`src/rtl/audio_sequencer.sv`:
```
// Note sequencer: plays {half-period, duration} entries from a small memory as a square wave.
// Latency: start sampled in IDLE -> LOAD next cycle -> PLAY; every output is a flop.
// No backpressure: writes accepted every cycle; start ignored while busy; stop always wins.
// Build option: define AUDIO_SEQ_LOOP_EN to let i_loop restart the sequence instead of finishing.
module audio_sequencer #(
  parameter  int DEPTH    = 16,
  parameter  int PER_W    = 24,
  parameter  int DUR_W    = 16,
  parameter  int TICK_DIV = 12000,
  localparam int AW       = $clog2(DEPTH)
) (
  input  logic             i_clk,
  input  logic             i_rst,
  input  logic             i_wr_en,
  input  logic [AW-1:0]    i_wr_addr,
  input  logic [PER_W-1:0] i_wr_period,
  input  logic [DUR_W-1:0] i_wr_dur,
  input  logic [AW:0]      i_len,
  input  logic             i_start,
  input  logic             i_stop,
  input  logic             i_loop,
  output logic             o_pulse,
  output logic             o_busy,
  output logic             o_done,
  output logic [AW-1:0]    o_note_idx
);

  localparam int TW = (TICK_DIV > 1) ? $clog2(TICK_DIV) : 1;

`ifdef AUDIO_SEQ_LOOP_EN
  localparam bit LOOP_EN = 1'b1;
`else
  localparam bit LOOP_EN = 1'b0;
`endif

  typedef enum logic [1:0] {S_IDLE, S_LOAD, S_PLAY, S_DONE} state_t;

  state_t           state_q, state_d;
  logic [AW-1:0]    idx_q, idx_d;
  logic [AW:0]      len_q, len_d;
  logic [PER_W-1:0] per_q, per_d;
  logic [DUR_W-1:0] dur_q, dur_d;
  logic [PER_W-1:0] tone_q, tone_d;
  logic [TW-1:0]    tick_q, tick_d;
  logic             pulse_q, pulse_d;
  logic             busy_q, busy_d;
  logic             done_q, done_d;

  logic [PER_W-1:0] per_mem [DEPTH];
  logic [DUR_W-1:0] dur_mem [DEPTH];

  logic [PER_W-1:0] per_rd;
  logic [DUR_W-1:0] dur_rd;
  logic             loop_req;
  logic             is_last;
  logic             tick_wrap;
  logic             note_fin;
  logic [AW-1:0]    next_idx;
  state_t           adv_state;

  // Asynchronous read: a LOAD that coincides with a write to the same entry sees the old contents.
  assign per_rd    = per_mem[idx_q];
  assign dur_rd    = dur_mem[idx_q];
  assign loop_req  = LOOP_EN & i_loop;
  assign is_last   = ({1'b0, idx_q} == (len_q - (AW+1)'(1)));
  assign tick_wrap = (tick_q == TW'(TICK_DIV - 1));
  // A note finishes either at LOAD (zero duration, skipped) or on the tick that exhausts it.
  assign note_fin  = ((state_q == S_LOAD) && (dur_rd == '0)) ||
                     ((state_q == S_PLAY) && tick_wrap && (dur_q == DUR_W'(1)));
  assign adv_state = (is_last && !loop_req) ? S_DONE : S_LOAD;
  // Index holds on the final note so DONE/IDLE still report the last note played.
  assign next_idx  = is_last ? (loop_req ? '0 : idx_q) : (idx_q + AW'(1));

  // Note memory: writable in any state, never reset.
  always_ff @(posedge i_clk) begin
    if (i_wr_en) begin
      per_mem[i_wr_addr] <= i_wr_period;
      dur_mem[i_wr_addr] <= i_wr_dur;
    end
  end

  // State register and registered datapath/outputs.
  always_ff @(posedge i_clk or posedge i_rst) begin
    if (i_rst) begin
      state_q <= S_IDLE;
      idx_q   <= '0;
      len_q   <= '0;
      per_q   <= '0;
      dur_q   <= '0;
      tone_q  <= '0;
      tick_q  <= '0;
      pulse_q <= 1'b0;
      busy_q  <= 1'b0;
      done_q  <= 1'b0;
    end else begin
      state_q <= state_d;
      idx_q   <= idx_d;
      len_q   <= len_d;
      per_q   <= per_d;
      dur_q   <= dur_d;
      tone_q  <= tone_d;
      tick_q  <= tick_d;
      pulse_q <= pulse_d;
      busy_q  <= busy_d;
      done_q  <= done_d;
    end
  end

  // Next-state decision; stop overrides every other transition.
  always_comb begin
    state_d = state_q;
    case (state_q)
      S_IDLE:  if (i_start && (i_len != '0)) state_d = S_LOAD;
      S_LOAD:  state_d = note_fin ? adv_state : S_PLAY;
      S_PLAY:  if (note_fin) state_d = adv_state;
      S_DONE:  state_d = S_IDLE;
      default: state_d = S_IDLE;
    endcase
    if (i_stop) state_d = S_IDLE;
  end

  // Datapath and output values for the next cycle.
  always_comb begin
    idx_d   = idx_q;
    len_d   = len_q;
    per_d   = per_q;
    dur_d   = dur_q;
    tone_d  = tone_q;
    tick_d  = tick_q;
    pulse_d = pulse_q;
    case (state_q)
      S_IDLE: begin
        if (i_start && (i_len != '0)) begin
          idx_d   = '0;
          len_d   = (i_len > (AW+1)'(DEPTH)) ? (AW+1)'(DEPTH) : i_len;
          pulse_d = 1'b0;
        end
      end
      S_LOAD: begin
        per_d   = per_rd;
        dur_d   = dur_rd;
        tone_d  = '0;
        tick_d  = '0;
        pulse_d = 1'b0;
        if (note_fin) idx_d = next_idx;
      end
      S_PLAY: begin
        if (per_q == '0) begin
          tone_d  = '0;
          pulse_d = 1'b0;
        end else if (tone_q == (per_q - PER_W'(1))) begin
          tone_d  = '0;
          pulse_d = ~pulse_q;
        end else begin
          tone_d  = tone_q + PER_W'(1);
        end
        if (tick_wrap) begin
          tick_d = '0;
          dur_d  = dur_q - DUR_W'(1);
        end else begin
          tick_d = tick_q + TW'(1);
        end
        // Each note starts silent, so the final half-cycle is cut at the note boundary.
        if (note_fin) begin
          pulse_d = 1'b0;
          idx_d   = next_idx;
        end
      end
      S_DONE:  pulse_d = 1'b0;
      default: pulse_d = 1'b0;
    endcase
    if (i_stop) begin
      pulse_d = 1'b0;
      idx_d   = '0;
    end
    busy_d = (state_d == S_LOAD) || (state_d == S_PLAY);
    done_d = (state_d == S_DONE);
  end

  assign o_pulse    = pulse_q;
  assign o_busy     = busy_q;
  assign o_done     = done_q;
  assign o_note_idx = idx_q;

endmodule
```
`config.mk`:
```
export PLATFORM = asap7
export DESIGN_NAME = audio_sequencer
export DESIGN_NICKNAME = d
export VERILOG_FILES = /design/src/rtl/audio_sequencer.sv
export SDC_FILE = /design/constraint.sdc
export NUM_CORES = 1
export LEC_CHECK = 0
export ABC_AREA = 1
export ABC_CLOCK_PERIOD_IN_PS = 370
export BUFFER_PORTS_ARGS = -buffer_cell BUFx2_ASAP7_75t_R
export CAP_MARGIN = 20
export CORE_MARGIN = 1.5
export CORE_UTILIZATION = 30
export CORNER = BC
export DETAILED_ROUTE_END_ITERATION = 16
export SYNTH_ARGS = -nofsm -noshare
export SYNTH_HDL_FRONTEND = slang
export SYNTH_SLANG_ARGS = --single-unit
```
`constraint.sdc`:
```
# times in ps, capacitances in fF
create_clock -name i_clk -period 370 [get_ports i_clk]
set_input_delay 74 -clock i_clk [delete_from_list [all_inputs] [get_ports i_clk]]
set_output_delay 74 -clock i_clk [all_outputs]
set_load 0.5 [all_outputs]
```
==> results.py, run 1 <==
metrics = {
    "finish": {
        "multiInputGateArea_um2": 275.5,
        "finish.utilization_pct": 31.90,
        "drive_above_1_share_pct": 24.57,
        "layout_common_cells": "640 x DFFHQNx1, 613 x OA21x2, 530 x NAND2x1",
        "diodes": 0,
        "regArea_um2": 221.5,
        "layout_commonest_cell": "DFFHQNx1",
        "fillers": 8053,
        "final_cells": 4640,
        "final_area_um2": 567.3,
        "fin_nets": 4272,
        "area_growth_pct": 5.785,
    },
    "logic_synthesis": {
        "syn_inst": 4189,
        "yosysWarnings": 1,
        "yosysUniqueCellTypes": 42,
        "avgSynthCellArea_um2": 0.1280,
        "synth_area_um2": 536.3,
        "synth-seq-area-share_pct": 41.30,
        "async_reset_ff_share_pct": 12.57,
        "synth-main-ff-cell": "DFFHQNx1",
        "yosys_register_bits": 732,
    },
    "sta": {
        "period_needed_ps": 362.0,
        "drv_slew": 0,
        "tns_ps": 0,
        "max_clock_freq_mhz": 2763,
        "slew_headroom_pct": 37.60,
        "max_slew.worst_pin.slew_ps": 199.7,
        "rsz0062_at_grt": "no",
        "fin_skew_ps": 8.854,
        "hold_viol": 0,
        "fin_crit_sh_pct": 97.83,
        "setup_viol": 0,
    },
    "drt": {
        "firstDrtPassIters": 4,
        "drc": 0,
        "drt-vias-per-instance": 7.655,
        "wl_per_cell_um": 2.600,
        "drt_iter0_markers": 784,
        "routed-via-count": 35520,
        "routed_wl_mm": 12.07,
        "ant_nets": 0,
    },
    "global_routing": {
        "grt-ovfl-total": 0,
        "grt_util_all_layers_pct": 6.913,
        "grt_pass1_wl_mm": 18.05,
        "grt_start_max_net_pins": 93,
        "grt_pass1_vias": 31160,
    },
    "clock_network": {
        "cts_made_buffers": 42,
        "h-tree-depth": 2,
        "cts_root_buf": "BUFx8",
        "cts_tree": "done",
        "clock_latency_ps": 80,
        "clockBufferDepth": 3,
        "clk_pin_slew_ps": 15,
        "clock_sinks": 732,
    },
    "floorplan": {
        "die_height_um": 45.28,
        "die-width_um": 45.28,
        "top_level_ports": 62,
        "dieArea_mm2": 0.002050,
        "fp.coreArea_mm2": 0.001779,
        "start_util_pct": 30.15,
        "row_count": 156,
    },
    "placed_design": {
        "post_dp_cell_area_um2": 549.1,
        "gp_congestion": 0.5535,
        "io_buffers": 60,
        "place_inst": 4559,
        "dp_hpwl_mm": 7.992,
    },
    "power": {
        "finalPower_w": 0.009420,
        "ir_drop_v": 0.004734,
        "p_leak_nw": 340.4,
        "power.density_mw_per_mm2": 16600,
    },
    "flow_run": {
        "max-cap-violations": 0,
    },
    "setup_path": {
        "arrival_ps": 288,
        "path_max_fanout": 40,
        "crit_path_end_kind": "primary output",
        "start_kind": "flop",
        "path_class": "reg2out",
        "crit_required_ps": 296,
    },
    "run_status": {
        "outcome": "completed",
    },
    "min_path": {
        "min-delay-path-class": "in2reg",
    },
}
## power breakdown
| group | switching [W] | internal [W] |
|---|---|---|
| Combinational | 0.00131 | 0.00142 |
| Sequential | 0.000451 | 0.00389 |
| Clock | 0.00114 | 0.00120 |
## routing by layer
| layer | share of wire [%] | up-vias | wire [µm] | global-route usage (%) |
|---|---|---|---|---|
| M1 | - | 13640 | - | - |
| M2 | 44 | 20220 | 5260 | 17.43 |
| M3 | 47 | 1512 | 5686 | 13.73 |
| M4 | 7.6 | 139 | 921 | 1.530 |
| M5 | 1.6 | 2 | 197 | 0.8949 |
| M6 | 0 | 0 | 0 | 0 |
| M7 | 0 | - | 0 | 0 |
## Yosys cell counts, types with 2 or more instances
| library cell | n | area (µm²) |
|---|---|---|
| OA211x2 | 12 | 1.400 |
| AO21x1 | 400 | 34.99 |
| INVx3 | 2 | 0.1458 |
| AO32x1 | 10 | 1.166 |
| BUFx3 | 19 | 1.662 |
| NAND3x1 | 19 | 3.047 |
| OR2x2 | 7 | 0.6124 |
| NAND2x1 | 547 | 47.85 |
| OR3x1 | 6 | 0.5249 |
| XOR2x2 | 45 | 7.217 |
| XNOR2x2 | 11 | 1.764 |
| DFFHQNx1 | 640 | 186.6 |
| OR5x1 | 2 | 0.2333 |
| BUFx2 | 282 | 20.56 |
| AOI21x1 | 100 | 11.66 |
| XOR2x1 | 2 | 0.3499 |
| NOR2x2 | 7 | 1.021 |
| AND3x1 | 45 | 3.937 |
| OA21x2 | 613 | 62.56 |
| INVx1 | 391 | 17.10 |
| OAI22x1 | 14 | 2.041 |
| AND5x1 | 8 | 0.9331 |
| NOR2x1 | 527 | 46.10 |
| AND4x1 | 8 | 0.8165 |
| AND2x4 | 10 | 1.458 |
| DFFASRHQNx1 | 92 | 34.88 |
| OR4x1 | 5 | 0.5103 |
| BUFx4f | 4 | 0.4666 |
| NOR3x1 | 11 | 1.764 |
| OAI21x1 | 223 | 26.01 |
| NAND2x2 | 11 | 1.604 |
| AO22x1 | 5 | 0.6561 |
| AOI22x1 | 5 | 0.7290 |
| AND2x2 | 26 | 2.274 |
| INVx2 | 2 | 0.1166 |
| AOI211x1 | 6 | 1.050 |
| AO221x1 | 67 | 9.769 |
## worst paths after layout
check | startpoint | to | slack, ps | cells past startpoint
max in group asynchronous | i_rst | dur_q[2] | 286 | 3
setup reg to reg | o_note_idx[0] | per_q[16] | 15 | 9
hold / removal | i_wr_dur[14] | dur_mem[6][14] | 13 | 2
min in group asynchronous | i_rst | tone_q[15] | 22 | 3
setup / recovery | o_note_idx[2] | o_note_idx[2] | 8 | 4
hold reg to reg | per_q[3] | per_q[3] | 42 | 1
## layout make-up
type	count	share of cell area [%]
inverters	395	3.079
repair buffers	201	3.459
tie cells	92	0.7093
clock inverters	19	0.4343
clock buffers	57	2.714
multi-input cells	2753	48.55
flip-flops and latches	732	39.04
well taps	391	2.010
## worst max-delay path, cell delays in order, from the launching register on
cell and delay [ps]:
DFFASRHQNx1 56, INVx3 23, BUFx3 32, BUFx6f 25, BUFx2 32
## sequential cells by signal (all words and copies together) (netlist names)
signal	cells
tone_q	24
o_pulse	1
tick_q	14
o_busy	1
len_q	5
o_done	1
per_mem	384
state_q	2
o_note_idx	4
dur_mem	256
per_q	24
dur_q	16
## per-stage QoR
step	hold WS, ps	setup slack, ps
floorplan	39.47	61.94
global placement	41.39	30.49
detailed placement	42.04	29.36
CTS	2.264	14.52
global route	4.840	2.461
finish	12.70	8.017
## cell families (layout without fill, tap and decap cells)
family	count (synthesis)	in the layout	synth area share (%)
AOI/OAI and AO/OA	1455	1455	28.35
DFF	732	732	41.30
buffers and inverters	703	672	7.536
other	1	92	0.008156
xor gates and xnor gates	58	58	1.740
and+or+nand+nor	1240	1240	21.07
## what timing repair did
| action | CTS | global route |
|---|---|---|
| hold endpoints to repair | 4 | 0 |
| endpoints found under the setup margin | 1 | 0 |
| hold buffers | 4 | 0 |
| resized for setup | 0 | 0 |
| setup buffers | 1 | 0 |
(Power assumes the default switching activity.)
==> inputs of run 2 (changes only) <==
--- a/config.mk
+++ b/config.mk
@@ -6,13 +6,14 @@
 export NUM_CORES = 1
 export LEC_CHECK = 0
 export ABC_AREA = 1
-export ABC_CLOCK_PERIOD_IN_PS = 370
+export ABC_CLOCK_PERIOD_IN_PS = 390
 export BUFFER_PORTS_ARGS = -buffer_cell BUFx2_ASAP7_75t_R
 export CAP_MARGIN = 20
 export CORE_MARGIN = 1.5
 export CORE_UTILIZATION = 30
 export CORNER = BC
 export DETAILED_ROUTE_END_ITERATION = 16
+export SKIP_LAST_GASP = 1
 export SYNTH_ARGS = -nofsm -noshare
 export SYNTH_HDL_FRONTEND = slang
 export SYNTH_SLANG_ARGS = --single-unit
==> constraint.sdc (replaced) <==
# times in ps, capacitances in fF
create_clock -name i_clk -period 390 [get_ports i_clk]
set_input_delay 78 -clock i_clk [delete_from_list [all_inputs] [get_ports i_clk]]
set_output_delay 78 -clock i_clk [all_outputs]
set_load 0.5 [all_outputs]
==> run 2 against run 1 <==
Sequential share of layout area grew 0.090 points. Final cell count down 0.30%. Utilization down 0.073 points. Clock-buffer cell count increased by 2. First-iteration DRC count fell by 15%. Global-route usage about the same. Clock skew grew 0.15 ps. Sequential power is 5.1% lower.
==> results.py, run 2 (same netlist as run 1, synthesis figures left out) <==
metrics = {
    "sta": {
        "rsz0062_at_grt": "no",
        "period_needed_ps": 377.8,
        "max_slew.worst_pin.slew_ps": 222.4,
        "max_clock_freq_mhz": 2647,
        "fin_crit_sh_pct": 96.87,
        "tns_ps": 0,
        "setup_viol": 0,
        "fin_skew_ps": 9.005,
        "finalHoldWorstSlack_ps": 13.01,
        "hold_viol": 0,
        "fin_ws_ps": 12.22,
        "slew_headroom_pct": 30.49,
        "drv_slew": 0,
    },
    "finish": {
        "layout_commonest_cell": "DFFHQNx1",
        "layout_common_cells": "640 x DFFHQNx1, 613 x OA21x2, 530 x NAND2x1",
        "regArea_um2": 221.5,
        "area_growth_pct": 5.543,
        "largest_reg_flops": 384,
        "diodes": 0,
        "drive_above_1_share_pct": 24.32,
        "regMostFlops": "per_mem",
        "fin_nets": 4258,
        "multiInputGateArea_um2": 275.5,
        "fillers": 8085,
        "top_regs": "per_mem (384), dur_mem (256)",
        "finish.utilization_pct": 31.82,
    },
    "power": {
        "p_leak_nw": 339.9,
        "ir_drop_v": 0.004952,
        "power.density_mw_per_mm2": 15870,
    },
    "global_routing": {
        "grt_pass1_vias": 31170,
        "grt_util_all_layers_pct": 6.956,
        "grt_start_max_net_pins": 58,
        "grt_pass1_wl_mm": 18.18,
        "grt-ovfl-total": 0,
    },
    "setup_path": {
        "crit_path_cell_trace": "BUFx6f -> NAND2x2 -> BUFx6f -> OAI21x1 -> OAI21x1 -> AOI21x1 -> OR2x2 -> NOR2x1 -> NAND3x1 -> OAI21x1 -> NOR2x1 -> NOR2x1 -> XOR2x1",
        "cp_slowest_cell": "DFFASRHQNx1",
        "arrival_ps": 440,
        "crit_path_end_kind": "flop",
        "start_kind": "flop",
        "crit_buf_inv": 2,
        "max_stage_delay_ps": 70,
        "path_max_fanout": 21,
        "path_class": "reg2reg",
        "critical_path.top_delay_family": "simple AND/OR/NAND/NOR gates",
        "crit_required_ps": 452,
    },
    "placed_design": {
        "gp_congestion": 0.5518,
        "io_buffers": 60,
        "dp_hpwl_mm": 8.048,
        "dpl_worst_slack_ps": 31.20,
    },
    "clock_network": {
        "cts_tree": "done",
        "cts_setup_buffers": 0,
        "clock_sinks": 732,
        "clockBufferDepth": 3,
        "h-tree-depth": 2,
        "clk_pin_slew_ps": 16,
        "cts_made_buffers": 41,
        "clock_latency_ps": 79,
        "hold_buffers": 0,
        "cts_root_buf": "BUFx8",
        "post_cts_resized": 0,
    },
    "floorplan": {
        "dieArea_mm2": 0.002050,
        "top_level_ports": 62,
        "fp.coreArea_mm2": 0.001779,
        "die_height_um": 45.28,
        "row_count": 156,
        "die-width_um": 45.28,
        "start_util_pct": 30.15,
    },
    "drt": {
        "drc": 0,
        "firstDrtPassIters": 4,
        "drt_iter0_markers": 663,
        "routed-via-count": 35440,
        "wl_per_cell_um": 2.628,
        "routed_wl_mm": 12.16,
        "ant_nets": 0,
        "drt-vias-per-instance": 7.660,
    },
    "min_path": {
        "min-delay-path-class": "in2reg",
    },
    "run_status": {
        "outcome": "completed",
    },
    "flow_run": {
        "max-cap-violations": 0,
    },
}
-- run 2: cell count changes in the layout (fill, tap and decap cells not counted), sizes merged --
cell | before | now
CKINVDC | 3 | 0
BUF | 258 | 247
-- run 2: report_power, final --
| part | total, W | switching, W | internal [W] |
|---|---|---|---|
| combinational | 0.00259 | 0.00125 | 0.00134 |
| sequential | 0.00412 | 0.000428 | 0.00369 |
| clock | 0.00227 | 0.00107 | 0.00120 |
-- run 2: layout make-up --
cell class	count	area share (%)
clock inverters	16	0.2653
clock buffers	59	2.862
inverters	395	3.086
flip-flops and latches	732	39.13
tie cells	92	0.7109
well taps	391	2.014
multi-input cells	2753	48.66
repair buffers	188	3.266
-- run 2: worst reg2reg max path, stage by stage (launching register included) --
cell,delay [ps]
DFFASRHQNx1,70
BUFx6f,35
NAND2x2,44
BUFx6f,33
OAI21x1,33
OAI21x1,12
AOI21x1,13
OR2x2,22
NOR2x1,10
NAND3x1,10
OAI21x1,24
NOR2x1,23
NOR2x1,16
XOR2x1,17
-- run 2: worst paths after layout --
kind	start	endpoint	slack [ps]	cells past startpoint
setup / recovery	o_note_idx[0]	o_busy	12	13
hold reg to reg	len_q[4]	len_q[4]	42	1
max in group asynchronous	i_rst	tone_q[0]	252	3
setup reg to reg	o_note_idx[0]	o_busy	12	13
min in group asynchronous	i_rst	len_q[1]	33	2
hold / removal	i_len[3]	len_q[3]	13	2
-- run 2: routing by layer --
metal  share of wire [%]  GRT usage [%]  vias to the layer above  wire (µm)
M1                     -              -                    13610          -
M2                    43          17.32                    20280       5179
M3                    48          14.01                     1405       5857
M4                   7.6          1.446                      133        924
M5                   1.6         0.9694                        0        195
M6                     0              0                        0          0
M7                     0              0                        -          0
-- run 2: through the flow --
step	instances	instance area, µm²	total power [W]
floorplan	4280	540.3	0.006544
global placement	4551	548.3	0.006778
detailed placement	4551	548.3	0.006792
CTS	4626	566.0	0.009013
global route	4626	566.0	0.009237
finish	4626	566.0	0.008981
==> inputs of run 3 (changes only) <==
--- a/config.mk
+++ b/config.mk
@@ -6,7 +6,7 @@
 export NUM_CORES = 1
 export LEC_CHECK = 0
 export ABC_AREA = 1
-export ABC_CLOCK_PERIOD_IN_PS = 390
+export ABC_CLOCK_PERIOD_IN_PS = 460
 export BUFFER_PORTS_ARGS = -buffer_cell BUFx2_ASAP7_75t_R
 export CAP_MARGIN = 20
 export CORE_MARGIN = 1.5
==> constraint.sdc (replaced) <==
# times in ps, capacitances in fF
create_clock -name i_clk -period 460 [get_ports i_clk]
set_input_delay 92 -clock i_clk [delete_from_list [all_inputs] [get_ports i_clk]]
set_output_delay 92 -clock i_clk [all_outputs]
set_load 0.5 [all_outputs]
==> run 3 against run 2 <==
Global-route usage hardly changed. Hold slack improved by 10 ps. Sequential cell count did not move. Die area stayed put. Combinational power down 15%. Critical path type unchanged. Largest cell class unchanged.
==> results.py, run 3 (same netlist as run 1, synthesis figures left out) <==
metrics = {
    "sta": {
        "fin_crit_sh_pct": 83.93,
        "max_slew.worst_pin.slew_ps": 217.2,
        "period_needed_ps": 386.1,
        "fin_skew_ps": 11.98,
        "rsz0062_at_grt": "no",
        "hold_viol": 0,
        "tns_ps": 0,
        "drv_slew": 0,
        "setup_viol": 0,
        "slew_headroom_pct": 32.12,
        "max_clock_freq_mhz": 2590,
        "finalHoldWorstSlack_ps": 23.45,
    },
    "run_status": {
        "outcome": "completed",
    },
    "finish": {
        "fillers": 8012,
        "layout_commonest_cell": "DFFHQNx1",
        "largest_reg_flops": 384,
        "top_regs": "per_mem (384), dur_mem (256)",
        "drive_above_1_share_pct": 23.70,
        "layout_common_cells": "640 x DFFHQNx1, 613 x OA21x2, 530 x NAND2x1",
        "regMostFlops": "per_mem",
        "area_growth_pct": 4.828,
        "fin_nets": 4222,
        "diodes": 0,
    },
    "global_routing": {
        "grt_util_all_layers_pct": 6.917,
        "grt_start_max_net_pins": 77,
        "grt_pass1_vias": 31080,
        "grt-ovfl-total": 0,
        "grt_pass1_wl_mm": 18.05,
    },
    "min_path": {
        "hold_start": "i_len[2]",
        "min-delay-path-class": "in2reg",
    },
    "floorplan": {
        "row_count": 156,
        "dieArea_mm2": 0.002050,
        "fp.coreArea_mm2": 0.001779,
        "die_height_um": 45.28,
        "start_util_pct": 30.15,
        "die-width_um": 45.28,
        "top_level_ports": 62,
    },
    "setup_path": {
        "r2r-start": "o_note_idx[1]",
        "arrival_ps": 448,
        "path_max_fanout": 25,
        "start_kind": "flop",
        "crit_path_end_kind": "flop",
        "crit_path_start": "o_note_idx[1]",
        "path_class": "reg2reg",
        "crit_required_ps": 522,
    },
    "drt": {
        "wl_m3_mm": 5.672,
        "routed-via-count": 35280,
        "ant_nets": 0,
        "routed_wl_mm": 12.12,
        "drc": 0,
        "drt-vias-per-instance": 7.685,
        "drt_iter0_markers": 727,
        "firstDrtPassIters": 4,
        "wl_m2_mm": 5.261,
        "dr_wl_m4_um": 969,
        "wl_per_cell_um": 2.640,
    },
    "clock_network": {
        "clk_pin_slew_ps": 18,
        "h-tree-depth": 2,
        "clockBufferDepth": 3,
        "clock_latency_ps": 84,
        "cts_made_buffers": 41,
        "post_cts_resized": 0,
        "cts_root_buf": "BUFx8",
        "clock_sinks": 732,
        "hold_buffers": 0,
        "cts_tree": "done",
        "cts_setup_buffers": 0,
    },
    "placed_design": {
        "gp_congestion": 0.5427,
        "dp_hpwl_mm": 7.607,
        "io_buffers": 60,
    },
    "power": {
        "power.density_mw_per_mm2": 13430,
        "finalPower_w": 0.007550,
        "ir_drop_v": 0.004372,
        "p_leak_nw": 332.9,
    },
    "flow_run": {
        "max-cap-violations": 0,
    },
}
[run 3: cell types whose count changed in the layout (fill, tap and decap cells not counted), moves of 2 or more]
cell | previous run | this run
INVx6 | 3 | 1
CKINVDCx8 | 0 | 2
INVx3 | 8 | 6
BUFx6f | 50 | 38
BUFx24 | 3 | 0
BUFx4f | 5 | 7
BUFx2 | 62 | 64
BUFx3 | 78 | 54
[run 3: worst max-delay path, cell delays in order, from the launching register on]
cell and delay [ps]:
DFFASRHQNx1 70, INVx4 33, BUFx6f 32, OAI21x1 16, AOI21x1 13, OAI21x1 9, NAND2x1 24, INVx1 16
NAND2x1 12, NOR2x1 11, NAND3x1 12, OAI21x1 18, AOI21x1 32, OAI21x1 13, NAND2x1 19
[run 3: final cells by class]
type | count | area [µm²] | share of cell area (%)
Multi-Input combinational cell | 2753 | 275.5 | 49.00
Sequential cell | 732 | 221.5 | 39.40
Inverter | 395 | 17.47 | 3.107
Clock buffer | 60 | 15.22 | 2.707
Timing Repair Buffer | 152 | 14.64 | 2.604
Tap cell | 391 | 11.40 | 2.028
Tie cell | 92 | 4.024 | 0.7158
Clock inverter | 15 | 2.493 | 0.4435
[run 3: final timing paths]
| check | end | slack [ps] | cells after the start |
|---|---|---|---|
| max reg2reg | o_note_idx[0] | 74 | 14 |
| min in group asynchronous | len_q[0] | 43 | 2 |
| min | len_q[2] | 23 | 2 |
| min reg2reg | per_q[3] | 42 | 1 |
| max in group asynchronous | tick_q[6] | 327 | 3 |
| max | o_note_idx[0] | 74 | 14 |
[run 3: power by group]
group	internal [W]	switching [W]	total, W
registers	0.00313	0.000363	0.00349
logic	0.00113	0.00106	0.00219
clock network	0.000952	0.000918	0.00187
[run 3: stage by stage]
stage / utilization [%] / std cells / instance area, µm² / worst slack, ps
after global routing: 31.61 / 4590 / 562.2 / 62.45
after detailed placement: 30.61 / 4515 / 544.5 / 94.51
after CTS: 31.61 / 4590 / 562.2 / 63.13
final: 31.61 / 4590 / 562.2 / 73.92
after global placement: 30.61 / 4515 / 544.5 / 94.03
after floorplan: - / 4280 / 540.3 / 151.9
[run 3: routing by layer]
layer | GRT usage, % | share of wire (%) | vias up
M7 | 0 | 0 | -
M6 | 0 | 0 | 0
M5 | 0.9580 | 1.8 | 2
M4 | 1.424 | 8.0 | 127
M3 | 13.67 | 47 | 1458
M2 | 17.57 | 43 | 20150
M1 | - | - | 13540
